<file path="src/rtl/emu_time_ctrl_if.sv">
// Host-side command channel for emu_time_ctrl.
// A command transfers on a cycle where cmd_valid && cmd_ready; cmd_op/cmd_data are sampled only then.
interface emu_time_ctrl_if #(
  parameter int TIME_WIDTH = 64
);
  logic                         cmd_valid;
  logic                         cmd_ready;
  logic [1:0]                   cmd_op;
  logic signed [TIME_WIDTH-1:0] cmd_data;

  modport master (output cmd_valid, output cmd_op, output cmd_data, input cmd_ready);
  modport slave  (input cmd_valid, input cmd_op, input cmd_data, output cmd_ready);
endinterface

</file>
<file path="src/rtl/emu_time_ctrl.sv">
// Run-control sequencer owning one dt lane into the min-reducing time manager.
// Optional macro EMU_TIME_CTRL_ABORT_EN adds cmd_abort to cancel UNTIL/STEPS.
module emu_time_ctrl #(
  parameter int width      = 32,
  parameter int time_width = 64,
  parameter int cnt_width  = 32
) (
  input  logic                         emu_clk,
  input  logic                         emu_rst,
  emu_time_ctrl_if.slave               cmd,
`ifdef EMU_TIME_CTRL_ABORT_EN
  input  logic                         cmd_abort,
`endif
  input  logic signed [time_width-1:0] emu_time,
  input  logic signed [width-1:0]      emu_dt,
  output logic signed [width-1:0]      dt_req,
  output logic                         emu_stall,
  output logic                         busy,
  output logic                         done,
  output logic [cnt_width-1:0]         steps_left,
  output logic [2:0]                   state_probe
);

  typedef enum logic [2:0] {
    S_STALL = 3'd0,
    S_RUN   = 3'd1,
    S_UNTIL = 3'd2,
    S_STEPS = 3'd3,
    S_DONE  = 3'd4
  } state_t;

  localparam logic [1:0] OP_STALL = 2'd0;
  localparam logic [1:0] OP_RUN   = 2'd1;
  localparam logic [1:0] OP_UNTIL = 2'd2;
  localparam logic [1:0] OP_STEPS = 2'd3;

  localparam logic signed [width-1:0]    DT_MAX   = {1'b0, {(width-1){1'b1}}};
  localparam logic signed [time_width:0] DT_MAX_W = {{(time_width-width+2){1'b0}}, {(width-1){1'b1}}};

  state_t                       r_state, w_state_next;
  logic signed [time_width-1:0] r_target, w_target_next;
  logic [cnt_width-1:0]         r_cnt, w_cnt_next;
  logic                         r_done, w_done_next;
  logic                         w_accept;
  logic signed [time_width:0]   w_diff;
  logic signed [width-1:0]      w_clamp;

  assign w_accept = cmd.cmd_valid && cmd.cmd_ready;

  // Extra bit keeps target - emu_time from wrapping at the extremes of the time range.
  assign w_diff = {r_target[time_width-1], r_target} - {emu_time[time_width-1], emu_time};

  always_comb begin
    w_clamp = '0;
    if (w_diff <= 0)
      w_clamp = '0;
    else if (w_diff > DT_MAX_W)
      w_clamp = DT_MAX;
    else
      w_clamp = w_diff[width-1:0];
  end

  always_ff @(posedge emu_clk) begin
    if (emu_rst) begin
      r_state  <= S_STALL;
      r_target <= '0;
      r_cnt    <= '0;
      r_done   <= 1'b0;
    end else begin
      r_state  <= w_state_next;
      r_target <= w_target_next;
      r_cnt    <= w_cnt_next;
      r_done   <= w_done_next;
    end
  end

  always_comb begin
    w_state_next  = r_state;
    w_target_next = r_target;
    w_cnt_next    = r_cnt;
    w_done_next   = 1'b0;
    case (r_state)
      S_STALL, S_RUN, S_DONE: begin
        if (w_accept) begin
          case (cmd.cmd_op)
            OP_STALL: w_state_next = S_STALL;
            OP_RUN:   w_state_next = S_RUN;
            OP_UNTIL: begin
              w_target_next = cmd.cmd_data;
              if (cmd.cmd_data > emu_time) begin
                w_state_next = S_UNTIL;
              end else begin
                w_state_next = S_DONE;
                w_done_next  = 1'b1;
              end
            end
            default: begin
              w_cnt_next = cmd.cmd_data[cnt_width-1:0];
              if (cmd.cmd_data[cnt_width-1:0] == '0) begin
                w_state_next = S_DONE;
                w_done_next  = 1'b1;
              end else begin
                w_state_next = S_STEPS;
              end
            end
          endcase
        end
      end
      S_UNTIL: begin
        // Overshoot should not happen with a min tree; finish anyway rather than hang.
        if (emu_time >= r_target) begin
          w_state_next = S_DONE;
          w_done_next  = 1'b1;
        end
      end
      S_STEPS: begin
        if (emu_dt != '0) begin
          w_cnt_next = r_cnt - 1'b1;
          if (r_cnt == {{(cnt_width-1){1'b0}}, 1'b1}) begin
            w_state_next = S_DONE;
            w_done_next  = 1'b1;
          end
        end
      end
      default: w_state_next = S_STALL;
    endcase
`ifdef EMU_TIME_CTRL_ABORT_EN
    if (cmd_abort && (r_state == S_UNTIL || r_state == S_STEPS)) begin
      w_state_next = S_STALL;
      w_cnt_next   = '0;
      w_done_next  = 1'b0;
    end
`endif
  end

  // dt_req depends only on registered state, target and emu_time, never on emu_dt.
  always_comb begin
    dt_req        = '0;
    emu_stall     = 1'b0;
    busy          = 1'b0;
    cmd.cmd_ready = 1'b0;
    steps_left    = '0;
    case (r_state)
      S_STALL, S_DONE: begin
        emu_stall     = 1'b1;
        cmd.cmd_ready = 1'b1;
      end
      S_RUN: begin
        dt_req        = DT_MAX;
        cmd.cmd_ready = 1'b1;
      end
      S_UNTIL: begin
        dt_req = w_clamp;
        busy   = 1'b1;
      end
      S_STEPS: begin
        dt_req     = DT_MAX;
        busy       = 1'b1;
        steps_left = r_cnt;
      end
      default: emu_stall = 1'b1;
    endcase
  end

  assign done        = r_done;
  assign state_probe = r_state;

endmodule

</file>
<file path="src/flat_wrapper.sv">
// flat-port wrapper written by rule: the top's interface ports become plain ports
module emu_time_ctrl_flat 
#(
  parameter int width      = 32,
  parameter int time_width = 64,
  parameter int cnt_width  = 32
)
  (emu_clk, emu_rst, emu_time, emu_dt, dt_req, emu_stall, busy, done, steps_left, state_probe, cmd_cmd_valid, cmd_cmd_op, cmd_cmd_data, cmd_cmd_ready);
  emu_time_ctrl_if #(.TIME_WIDTH(64)) cmd_i ();
  input  logic emu_clk;
  input  logic emu_rst;
  input  logic signed [time_width-1:0] emu_time;
  input  logic signed [width-1:0] emu_dt;
  output logic signed [width-1:0] dt_req;
  output logic emu_stall;
  output logic busy;
  output logic done;
  output logic [cnt_width-1:0] steps_left;
  output logic [2:0] state_probe;
  input wire logic [$bits(cmd_i.cmd_valid)-1:0] cmd_cmd_valid;
  input wire logic [$bits(cmd_i.cmd_op)-1:0] cmd_cmd_op;
  input wire logic [$bits(cmd_i.cmd_data)-1:0] cmd_cmd_data;
  output wire logic [$bits(cmd_i.cmd_ready)-1:0] cmd_cmd_ready;
  assign cmd_i.cmd_valid = cmd_cmd_valid;
  assign cmd_i.cmd_op = cmd_cmd_op;
  assign cmd_i.cmd_data = cmd_cmd_data;
  assign cmd_cmd_ready = cmd_i.cmd_ready;
  emu_time_ctrl #(.width(width), .time_width(time_width), .cnt_width(cnt_width)) u_core (.emu_clk(emu_clk), .emu_rst(emu_rst), .cmd(cmd_i), .emu_time(emu_time), .emu_dt(emu_dt), .dt_req(dt_req), .emu_stall(emu_stall), .busy(busy), .done(done), .steps_left(steps_left), .state_probe(state_probe));
endmodule
</file>
<file path="config.mk">
export PLATFORM = asap7
export DESIGN_NAME = emu_time_ctrl_flat
export DESIGN_NICKNAME = d
export VERILOG_FILES = /design/src/rtl/emu_time_ctrl_if.sv /design/src/rtl/emu_time_ctrl.sv /design/src/flat_wrapper.sv
export SDC_FILE = /design/constraint.sdc
export NUM_CORES = 1
export LEC_CHECK = 0
export BUFFER_PORTS_ARGS = -buffer_cell BUFx2_ASAP7_75t_R
export CORE_MARGIN = 3
export CORE_UTILIZATION = 55
export CORNER = WC
export DETAILED_ROUTE_END_ITERATION = 8
export GPL_ROUTABILITY_DRIVEN = 0
export GPL_TIMING_DRIVEN = 0
export PLACE_DENSITY_LB_ADDON = 0.2
export SLEW_MARGIN = 20
export SYNTH_ARGS = -nofsm -noshare
export SYNTH_HDL_FRONTEND = slang
export SYNTH_SLANG_ARGS = --single-unit
</file>
<file path="constraint.sdc">
# times in ps, capacitances in fF
create_clock -name emu_clk -period 2110 [get_ports emu_clk]
set_clock_uncertainty 15 [all_clocks]
set_input_delay 422 -clock emu_clk [delete_from_list [all_inputs] [get_ports emu_clk]]
set_output_delay 422 -clock emu_clk [all_outputs]
set_load 3 [all_outputs]
</file>
# Word level (Yosys, flattened, before mapping)
# Cells that the tools add are included.
# word_totals
reg_bits	100
in_bits	165
out_inout_bits	71
elab_cells	64
# op_classes
add_sub_neg	2
magnitude_cmp	4
n_eq_ne	12
n_mux	27
reduce_logical	15
# op_table
cell	count
32-bit 2-to-1 mux	6
32-bit one-hot mux with 2 select lines	2
65-bit by 32-bit greater-than comparator with 1-bit output, second input constant	1
65-bit by 1-bit <= comparator with 1-bit output, second input constant	1
64-bit by 64-bit subtractor with 65-bit output	1
64-bit greater-or-equal comparator	1
64-bit greater-than comparator	1
32-bit by 1-bit == test with 1-bit output, second input constant	1
32-bit zero test	1
32-bit nonzero test	1
32-bit by 1-bit subtractor with 32-bit output, second input constant	1
3-bit 2-to-1 mux	6
3-bit one-hot mux with 3 select lines	2
1-bit 2-to-1 mux	9
3-bit OR reduction	3
2-bit by 1-bit != test with 1-bit output, second input constant	4
4-bit AND reduction	2
3-bit by 2-bit == test with 1-bit output, second input constant	2
2-bit OR reduction	3
3-bit by 1-bit == test with 1-bit output, second input constant	1
3-bit == test, second input constant	1
3-bit zero test	1
1-bit one-hot mux with 3 select lines	1
3-bit AND reduction	1
7 further kinds	7

# Depth between registers and ports, before layout
# Gate-level depths: netlist of the first run.
# logic_depth
depth_word	6
ltp_mapped	25
mapped_depth_nobuf	22

# Least setup slack after synthesis of the first run
# OpenSTA, ideal clock, no wires.
# synth_path
path_kind	input port to output port
startpoint	input emu_time[13]
endpoint	output dt_req[24]
arrival_ps	1426.7
required_time_ps	1673.0
setup_slack_ps	246.3
path_stages	25
path_buffers	3
cell_sequence	BUFx3 XOR2x2 AND4x2 AND4x1 OA21x2 OR3x2 AO21x1 AND4x1 NOR2x1 OR3x1 OA211x2 AO21x1 INVx1 FAx1 INVx1 OR2x2 AOI211x1 AO21x1 AND5x1 AND4x2 NAND2x2 OA21x2 BUFx6f AO32x1 BUFx3
# synth_between
elab_chain_len	5
elab_cells_between_ends	6
cone_classes	add/sub (1); order compare (2); mux (3)
# synth_rtl
element	line_no	rtl
start, declared	flat_wrapper.sv:12	input logic signed [time_width-1:0] emu_time;
64-bit by 64-bit subtractor with 65-bit output (*)	emu_time_ctrl.sv:51	assign w_diff = {r_target[time_width-1], r_target} - {emu_time[time_width-1], emu_time};
65-bit by 32-bit greater-than comparator with 1-bit output	emu_time_ctrl.sv:57	else if (w_diff > DT_MAX_W)
32-bit 2-to-1 mux	emu_time_ctrl.sv:57	
32-bit 2-to-1 mux (*)	emu_time_ctrl.sv:55	if (w_diff <= 0)
32-bit one-hot mux with 2 select lines (*)	emu_time_ctrl.sv:143	case (r_state)
end, declared	flat_wrapper.sv:14	output logic signed [width-1:0] dt_req;
# Mark *: on every way between the ends. The rest lies on a longest branch, timed or not.

# Final worst setup path of the first run
# layout_path
startpoint	input emu_time[18]
endpoint	output dt_req[24]
# Same word-level chain as after synthesis.

==> results.md, run 1 <==
- The floorplan step defined a die boundary enclosing between 600 and 700 sq um.
- The cell occurring most often along the worst timing path is AO21x1_ASAP7_75t_R.
- The effective utilization at floorplan is a little under three fifths.
- Of the post-synthesis cell area, the dominant cell type holds 13.52%.
- The number of violations reported at the end of detailed-routing iteration 0 is between 400 and 500.
- Synthesis produced 1,892 cells.
- The worst-case reg-to-reg path depth is 23.
- The combinational power share is between 50% and 60%.
- In this run, distinct cell masters in the synthesized netlist total 50.
- The most used flip-flop cell after synthesis is DFFHQNx1_ASAP7_75t_R.
- The post-route clock period utilization is between 90% and 100%.
- The number of nets at the end of the flow is about 2,300.
- Cells fill around three fifths of the core in the end.
- Subtracting the final worst setup slack from the clock period gives ~2000 ps.
- The most area-hungry cell type in the Yosys netlist is DFFHQNx1_ASAP7_75t_R.
- The nature of the critical path startpoint is an input pin.
- In the final layout, the multi-input gates occupy ~160 sq um.
- The antenna cell count is 0.
- For this run, the top clock speed supported by timing is roughly 500 MHz.
- The number of fillers in the final layout is approximately 2,200.
- The residual overflow from global routing is 0.
- Setup violations remaining at the end of the flow were counted as 0.
- Summing all flip-flop and latch instances after layout gives slightly below 30 sq um.
- After detailed routing, the wire length on M2 is ~2300 microns.
- Once the clock tree was built, the setup fixing pass inserted 0 buffers.
- The flip-flop and latch count after synthesis is 100.
- Measured against its own limit, the worst slew margin works out to around 53%.
- The beginning of the critical path is emu_time[18].
- The width of the die is between 20 and 30 microns.
- The category of the critical setup timing path is in2out.
- At the pin with the least slew margin, the transition time is around 150 ps.
- The global-route wire length before repair is ~9600 microns.
- The insertion delay of the later-clocked pin in the worst-skew pair is between 100 and 150 ps.
- The die extent in y is between 20 and 30 microns.
- Among all stages on the critical path, the largest delay is contributed by FAx1_ASAP7_75t_R.
- The share of power burned in the clock network is between 10% and 20%.
- Of the cells placed in the final design, the portion with a size suffix greater than 1 is 49.15%.
- STA puts the critical path data arrival time at approximately 1600 ps.
- The via count of the first global-routing pass is between 15,000 and 20,000.
- The run finished with clean final reports.
- The pre-antenna-repair detailed-routing pass consisted of 4 iterations.
- Detailed routing inserted a total of about 19,000 vias.
- Counting every net in the synthesized netlist gives 2,059.
- The routed design has between 6000 and 7000 microns of wire.
- By area the synthesized netlist is led by DFFHQNx1_ASAP7_75t_R (14%), AO21x1_ASAP7_75t_R (6.2%), XOR2x2_ASAP7_75t_R (6.1%).
- The startpoint of the most critical hold path is u_core.r_cnt[2]$_SDFFE_PP0P_.
- The number of placement rows is 72.
- The clock tree buffer depth is 2.
- The tool flagged a number of max-cap violations equal to 0.
- The area of the core is 384.2 sq um.
- The longest individual stage delay on the worst path is slightly above 100 ps.
- The worst endpoint required time is about 1700 ps.
- The reg-to-reg critical path endpoint is u_core.state_probe[1]$_SDFFE_PP0P_.
- The synthesized area is between 200 and 250 sq um.
- Hold repair after CTS inserted 0 buffers.
- The sum of buffers and inverters on the critical path is 6.
- In this run the worst path has a maximum fanout of 10.
- The sequential cell fraction of total power is 29.3%.
- The total power is approximately 0.00018 W.
- Including well taps, the total number of placed cells is roughly 2,200.
- The critical path depth is 26.
- For this design, the sink count on the clock tree is 100.
- Pin placement for this block handled approximately 240 I/O pins.
- The count of final hold-check violations is 0.
- The total count of max-transition violations in the final report came to 0.
- The worst setup path is captured at a primary output.
- The clock transition at the registers of the reported paths is 51 ps.
- The M3 wirelength from detailed routing is ~2800 microns.
- The H-tree level count is 3.
- The count of buffers inserted at the top-level ports is between 200 and 250.
- The startpoint of the lowest-slack register-to-register path is u_core.r_target[18]$_SDFFE_PP0P_.
- The critical path ends at dt_req[24].
- The leakage power figure is 3057 nW.
- The maximum number of pins on one net before global-route repair is 19.
- Summing the sequential cell areas from Yosys gives between 10% and 20% of the chip area.
- The reg2reg setup slack is slightly below 900 ps.
- The wire length per cell is 2.909 microns.
- The average instance in the mapped netlist occupies approximately 0.11 sq um.
- Across every metal layer, demand over resource in global routing totals ~11%.
- For this run, the number of Yosys warnings is 1.
- Post-CTS repair changed the size of 0 cells.
- In the final timing run, aggregate negative setup slack is 0 ps.
- The finished layout holds between 2,000 and 2,500 standard cells, fillers aside.
- The number of antenna-violating nets in the routed design is 0.
- Summed over all nets, the switching power comes to roughly 0.000069 W.
- The switching share of power is between 30% and 40%.
- TritonCTS built the clock tree.
- The layout-stage area growth over the synthesis result is 10.01%.
- The M4 routed wirelength is roughly 1100 microns.
- The cell at the root of the clock tree is BUFx4_ASAP7_75t_R.
- In this run the worst hold path is classified as reg2reg.
- The power per cell area is about 750 nW/um^2.
- In the routed layout, each cell is associated on average with a via count of slightly below 9.
- The post-DP HPWL is ~5500 microns.
- Buffers inserted during clock tree synthesis total 9.
- The commonest cells after synthesis are AO21x1_ASAP7_75t_R (153), BUFx2_ASAP7_75t_R (147), INVx1_ASAP7_75t_R (133), NAND2x1_ASAP7_75t_R (131), AND2x2_ASAP7_75t_R (123).
- The internal portion of the total power is approximately 0.00011 W.
- The family with the most delay on the worst path is simple AND/OR/NAND/NOR gates.
- Of all flip-flops after synthesis, the portion carrying an async set or reset was 0%.
- The most common cell in the synthesized netlist is AO21x1_ASAP7_75t_R.
- In the routed design, unresolved DRC markers number 0.
- VDD sags by at most approximately 0.30 mV.
- Setup repair after global routing left no endpoint under its margin.
[worst min path at each step]
stage | slack, ps | depth (start not counted) | endpoint
floorplan | 93 | 2 | u_core.r_cnt[2]$_SDFFE_PP0P_
global placement | 103 | 2 | u_core.r_cnt[2]$_SDFFE_PP0P_
detailed placement | 102 | 2 | u_core.r_cnt[2]$_SDFFE_PP0P_
CTS | 104 | 2 | u_core.r_cnt[2]$_SDFFE_PP0P_
global route | 110 | 2 | u_core.r_cnt[2]$_SDFFE_PP0P_
finish | 107 | 2 | u_core.r_cnt[2]$_SDFFE_PP0P_
[cell type report]
| type | count | area share [%] |
|---|---|---|
| Buffer | 207 | 6.967 |
| Clock buffer | 10 | 0.5714 |
| Clock inverter | 5 | 0.5837 |
| Inverter | 133 | 2.451 |
| Multi-Input combinational cell | 1451 | 69.18 |
| Sequential cell | 100 | 12.29 |
| Tap cell | 144 | 1.769 |
| Tie cell | 1 | 0.01843 |
| Timing Repair Buffer | 201 | 6.175 |
[flip-flops by register name, summed over array words and instances (netlist names)]
name	flops
u_core.r_cnt	32
u_core.done	1
u_core.state_probe	3
u_core.r_target	64
[cells by family (layout without fill, tap and decap cells)]
kind of cell	after synthesis	in the layout	synth area share, %
buffers and inverters	340	556	10.36
adder cells (fa/ha/maj)	53	53	3.292
flip-flops	100	100	13.52
AND/OR/NAND/NOR	665	665	28.94
AO/OA/AOI/OAI	580	580	32.49
XOR/XNOR	153	153	11.38
other	1	1	0.02028
[worst register-to-register path, stage delays in order, from the launching register on]
cell and delay, ps:
DFFHQNx1_ASAP7_75t_R 114, XOR2x2_ASAP7_75t_R 81, AND4x2_ASAP7_75t_R 78, AND4x1_ASAP7_75t_R 51, OA21x2_ASAP7_75t_R 37, OR3x2_ASAP7_75t_R 41, AO21x1_ASAP7_75t_R 43, AND4x1_ASAP7_75t_R 56
NOR2x1_ASAP7_75t_R 24, OR3x1_ASAP7_75t_R 44, OA211x2_ASAP7_75t_R 56, AO21x1_ASAP7_75t_R 34, INVx1_ASAP7_75t_R 18, FAx1_ASAP7_75t_R 103, INVx1_ASAP7_75t_R 28, OR2x2_ASAP7_75t_R 41
AOI211x1_ASAP7_75t_R 22, AO21x1_ASAP7_75t_R 33, AND5x1_ASAP7_75t_R 61, AND4x2_ASAP7_75t_R 61, NAND2x2_ASAP7_75t_R 29, OA21x2_ASAP7_75t_R 60, OA211x2_ASAP7_75t_R 54, BUFx2_ASAP7_75t_R 30
[power groups by stage]
stage | sequential (W) | combinational, W | clock, W
floorplan | 0.0000532 | 0.0000763 | 0
global placement | 0.0000536 | 0.0000940 | 0
detailed placement | 0.0000536 | 0.0000948 | 0
CTS | 0.0000518 | 0.0000951 | 0.0000295
global route | 0.0000521 | 0.0000995 | 0.0000309
finish | 0.0000518 | 0.0000959 | 0.0000293
[cell usage in the layout (no fill, tap or decap), types with 75 or more instances in the layout]
cell type and count:
AO21x1_ASAP7_75t_R 153, XOR2x2_ASAP7_75t_R 82, DFFHQNx1_ASAP7_75t_R 100, INVx1_ASAP7_75t_R 133, AND2x2_ASAP7_75t_R 123, OR2x2_ASAP7_75t_R 75, BUFx2_ASAP7_75t_R 348, NAND2x1_ASAP7_75t_R 131
OA211x2_ASAP7_75t_R 103
[metal layers]
layer	GRT usage [%]	vias to the layer above	part of all wire, %
M4	5.967	180	17
M3	20.29	1646	43
M1	-	7212	-
M2	25.27	10430	35
M7	0	-	0
M5	3.535	10	4.4
M6	0	0	0.076
[through the flow]
| stage | area [sq um] | setup slack [ps] | hold WS (ps) |
|---|---|---|---|
| 2_1_floorplan | 215.7 | 246.3 | 92.54 |
| 3_3_place_gp | 234.6 | 93.90 | 102.5 |
| 3_5_place_dp | 234.6 | 87.82 | 101.6 |
| 4_1_cts | 237.3 | 85.95 | 103.9 |
| 5_1_grt | 237.3 | 36.02 | 110.0 |
| 6_report | 237.3 | 65.48 | 106.6 |
Power figures use the tool's default switching activity.
==> inputs of run 2 (changes only) <==
Settings changed: CELL_PAD_IN_SITES_DETAIL_PLACEMENT from default to 1, CELL_PAD_IN_SITES_GLOBAL_PLACEMENT from default to 1, CORE_MARGIN 3 to default, CORE_UTILIZATION 55 to 46.
==> run 2 against run 1 <==
Against the previous run: clock power up 26%; via count grew 0.32%; sequential share of layout area is 0.064 points lower; highest routed layer is now M5; critical path depth is the same; count of clock-buffer cells in the layout rose by 1; worst setup slack worse by 21 ps; fmax is 1.0% lower; sequential cell count unchanged; register-to-register slack lost 10 ps; die area down 16%; total power is 4.9% higher; cell count is 0.67% higher.
==> results.md, run 2 (synthesized netlist as in run 1, its figures left out) <==
- The total area of sequential cells is about 29 sq um.
- The startpoint of the most critical hold path is u_core.r_cnt[15]$_SDFFE_PP0P_.
- Leaving out fill and tap cells, the most frequent cell in the layout is BUFx2_ASAP7_75t_R.
- Setup repair after global routing left no endpoint under its margin.
- The initial utilization of the core area, before any placement, comes to 46.82%.
- The maximum number of pins on one net before global-route repair is 20.
- STA puts the critical path data arrival time at 1628 ps.
- After clock tree synthesis, the setup repair step added 0 buffers.
- The total area inside the core boundary comes to ~460 sq um.
- The number of fillers in the final layout is around 3,400.
- Relative to the synthesized area, the layout overhead comes to 10.58%.
- The analysis attributes to net switching a power of ~0.000071 W.
- The run finished with clean final reports.
- The net count of the finished layout is approximately 2,300.
- The register with the most flip-flops is u_core.r_target.
- The total routing resource utilization after global routing is ~14%.
- The first global-routing pass estimated 9917 microns of wire.
- STA classifies the critical path endpoint as a primary output.
- Clock-pin slew was measured on the worst setup and hold paths at 35 ps.
- In this run the worst hold path is classified as reg2reg.
- The die is approximately 24 microns tall.
- By startpoint and endpoint, the worst setup path is classified as in2out.
- Using the TritonRoute via totals, the vias-per-cell ratio works out to about 8.6.
- The terminating pin of the worst hold path is u_core.r_cnt[15]$_SDFFE_PP0P_.
- The worst endpoint required time is 1673 ps.
- The transition at the pin with the smallest max-transition slack is 156.8 ps.
- The maximum vdd ir drop is 0.4208 mV.
- The switching share of power is about two fifths.
- The count of buffers inserted at the top-level ports is approximately 200.
- The sink count of the clock tree is 100.
- Static timing analysis puts the maximum clock frequency at roughly 480 MHz.
- The wire length per cell is 2.951 microns.
- Clock latency on the worst-skew pair, taken at its later pin, is around 90 ps.
- Sequential cells burn between 20% and 30% of the power.
- The cell at the root of the clock tree is BUFx8_ASAP7_75t_R.
- Measured in cells, the most critical reg-to-reg path has a length of 23.
- For this block, the initial DRC count from the detailed router was approximately 440.
- The count of final hold-check violations is 0.
- Cell internal power was estimated by the tool at 0.0001116 W.
- After layout, the design draws a total of around 0.00019 W.
- The die outline area is between 500 and 600 sq um.
- The via count of the first global-routing pass came to around 18,000.
- In this run the critical register-to-register path is captured at u_core.state_probe[1]$_SDFFE_PP0P_.
- The via count of the routed design is 19,540.
- Headroom to the max-slew limit came out at approximately 51%.
- The total count of max-transition violations in the final report came to 0.
- For flop-to-flop paths, the worst setup slack is between 800 and 900 ps.
- After legalization and detailed placement, the total HPWL measured 5611 microns.
- The H-tree level count is 3.
- The antenna cell count is 0.
- The remaining design rule violation count is 0.
- The number of cells upsized or downsized after cts is 0.
- Summed over all layers, the routed wires come to roughly 6700 microns.
- In this run the static leakage power is 3076 nW.
- Setup violations remaining at the end of the flow were counted as 0.
- The startpoint of the lowest-slack register-to-register path is u_core.r_target[18]$_SDFFE_PP0P_.
- Dividing total power by cell area gives a power density of 778.1 nW/um^2.
- The first detailed-routing pass took 4 iterations.
- Adding up every negative setup slack in the final design gives 0 ps.
- In this run the horizontal extent of the chip is between 20 and 25 microns.
- Per report_power, the combinational group accounts for roughly 52% of the total.
- The TritonCTS clock tree is done.
- The post-route clock period utilization is 97.88%.
- The area of combinational cells with multiple inputs is about 160 sq um.
- The share of power burned in the clock network is about 20%.
- After clock tree synthesis, the flow added hold-fix buffers numbering 0.
- The number of clock buffers added by TritonCTS is 9.
- For this design, the slowest cell found on the critical path is FAx1_ASAP7_75t_R.
- Max-cap violations in this run came to 0.
- In this design, the stage delay of the slowest critical-path cell is roughly 110 ps.
- In this run the deepest clock path goes through 2 buffers.
- The I/O pin count is between 200 and 250.
- The share of final-layout standard cells stronger than drive strength 1 is ~50%.
- The clock period minus final worst setup slack is roughly 2100 ps.
- The flip-flop count of the largest register, all copies and words added is 64.
- The library cells used most frequently in the layout, excluding fill and tap cells, are BUFx2_ASAP7_75t_R (348), AO21x1_ASAP7_75t_R (153), INVx1_ASAP7_75t_R (133), NAND2x1_ASAP7_75t_R (131), AND2x2_ASAP7_75t_R (123).
- The worst setup path is launched from an input pin.
- Counting instances, the worst hold path has a depth of 2.
- The maximum fanout count along the critical path is 10.
- In this design, the critical path's most frequently occurring cell is AO21x1_ASAP7_75t_R.
- The number of antenna-violating nets in the routed design is 0.
- The residual overflow from global routing is 0.
- The initialized floorplan defines between 70 and 80 standard-cell rows.
[run 2: metrics by stage]
| step | util (%) | hold slack [ps] | cells | instance area [sq um] | setup slack, ps |
|---|---|---|---|---|---|
| floorplan | - | 92.54 | 1892 | 215.7 | 246.3 |
| finish | 51.78 | 98.09 | 2267 | 238.5 | 44.79 |
| CTS | 51.78 | 98.19 | 2267 | 238.5 | 64.54 |
| detailed placement | 51.00 | 96.78 | 2251 | 235.0 | 67.79 |
| global placement | 51.00 | 96.78 | 2251 | 235.0 | 80.80 |
| global route | 51.78 | 103.5 | 2267 | 238.5 | 13.99 |
[run 2: metal layers]
metal  routed length, microns  track usage, %  share of wire, %  vias up
M1                          -               -                 -     7212
M2                       2691           34.55                40    10910
M3                       3047           26.97                46     1286
M4                        785           4.148                12      139
M5                        164           2.694               2.5        0
M6                          0               0                 0        0
M7                          0               0                 0        -
[run 2: worst max-delay path: cells and delay by family]
family	cells	cell delay, ps
buffers and inverters	6	189
AO/OA/AOI/OAI	8	335
XOR/XNOR	1	76
AND/OR/NAND/NOR	10	485
adder cells (fa/ha/maj)	1	108
[run 2: how the worst max path moves through the flow]
stage,start,end,slack (ps),cells after the start
detailed placement,emu_time[18],dt_req[30],68,26
global placement,emu_time[18],dt_req[30],81,26
global route,emu_time[18],dt_req[30],14,26
finish,emu_time[18],dt_req[25],45,26
floorplan,emu_time[13],dt_req[24],246,25
CTS,emu_time[18],dt_req[2],65,26
[run 2: power by group through the flow]
| stage | combinational, W | clock [W] | sequential (W) |
|---|---|---|---|
| floorplan | 0.0000763 | 0 | 0.0000532 |
| global placement | 0.0000946 | 0 | 0.0000536 |
| detailed placement | 0.0000956 | 0 | 0.0000537 |
| CTS | 0.0000959 | 0.0000373 | 0.0000520 |
| global route | 0.000100 | 0.0000389 | 0.0000522 |
| finish | 0.0000966 | 0.0000370 | 0.0000520 |
[run 2: area by class of cell]
cell class                      instances  share of cell area (%)
Buffer                                207                   6.931
Clock buffer                           11                  0.8924
Clock inverter                          5                  0.6051
Inverter                              133                   2.439
Multi-Input combinational cell       1451                   68.82
Sequential cell                       100                   12.22
Tap cell                              158                   1.931
Tie cell                                1                 0.01834
Timing Repair Buffer                  201                   6.143
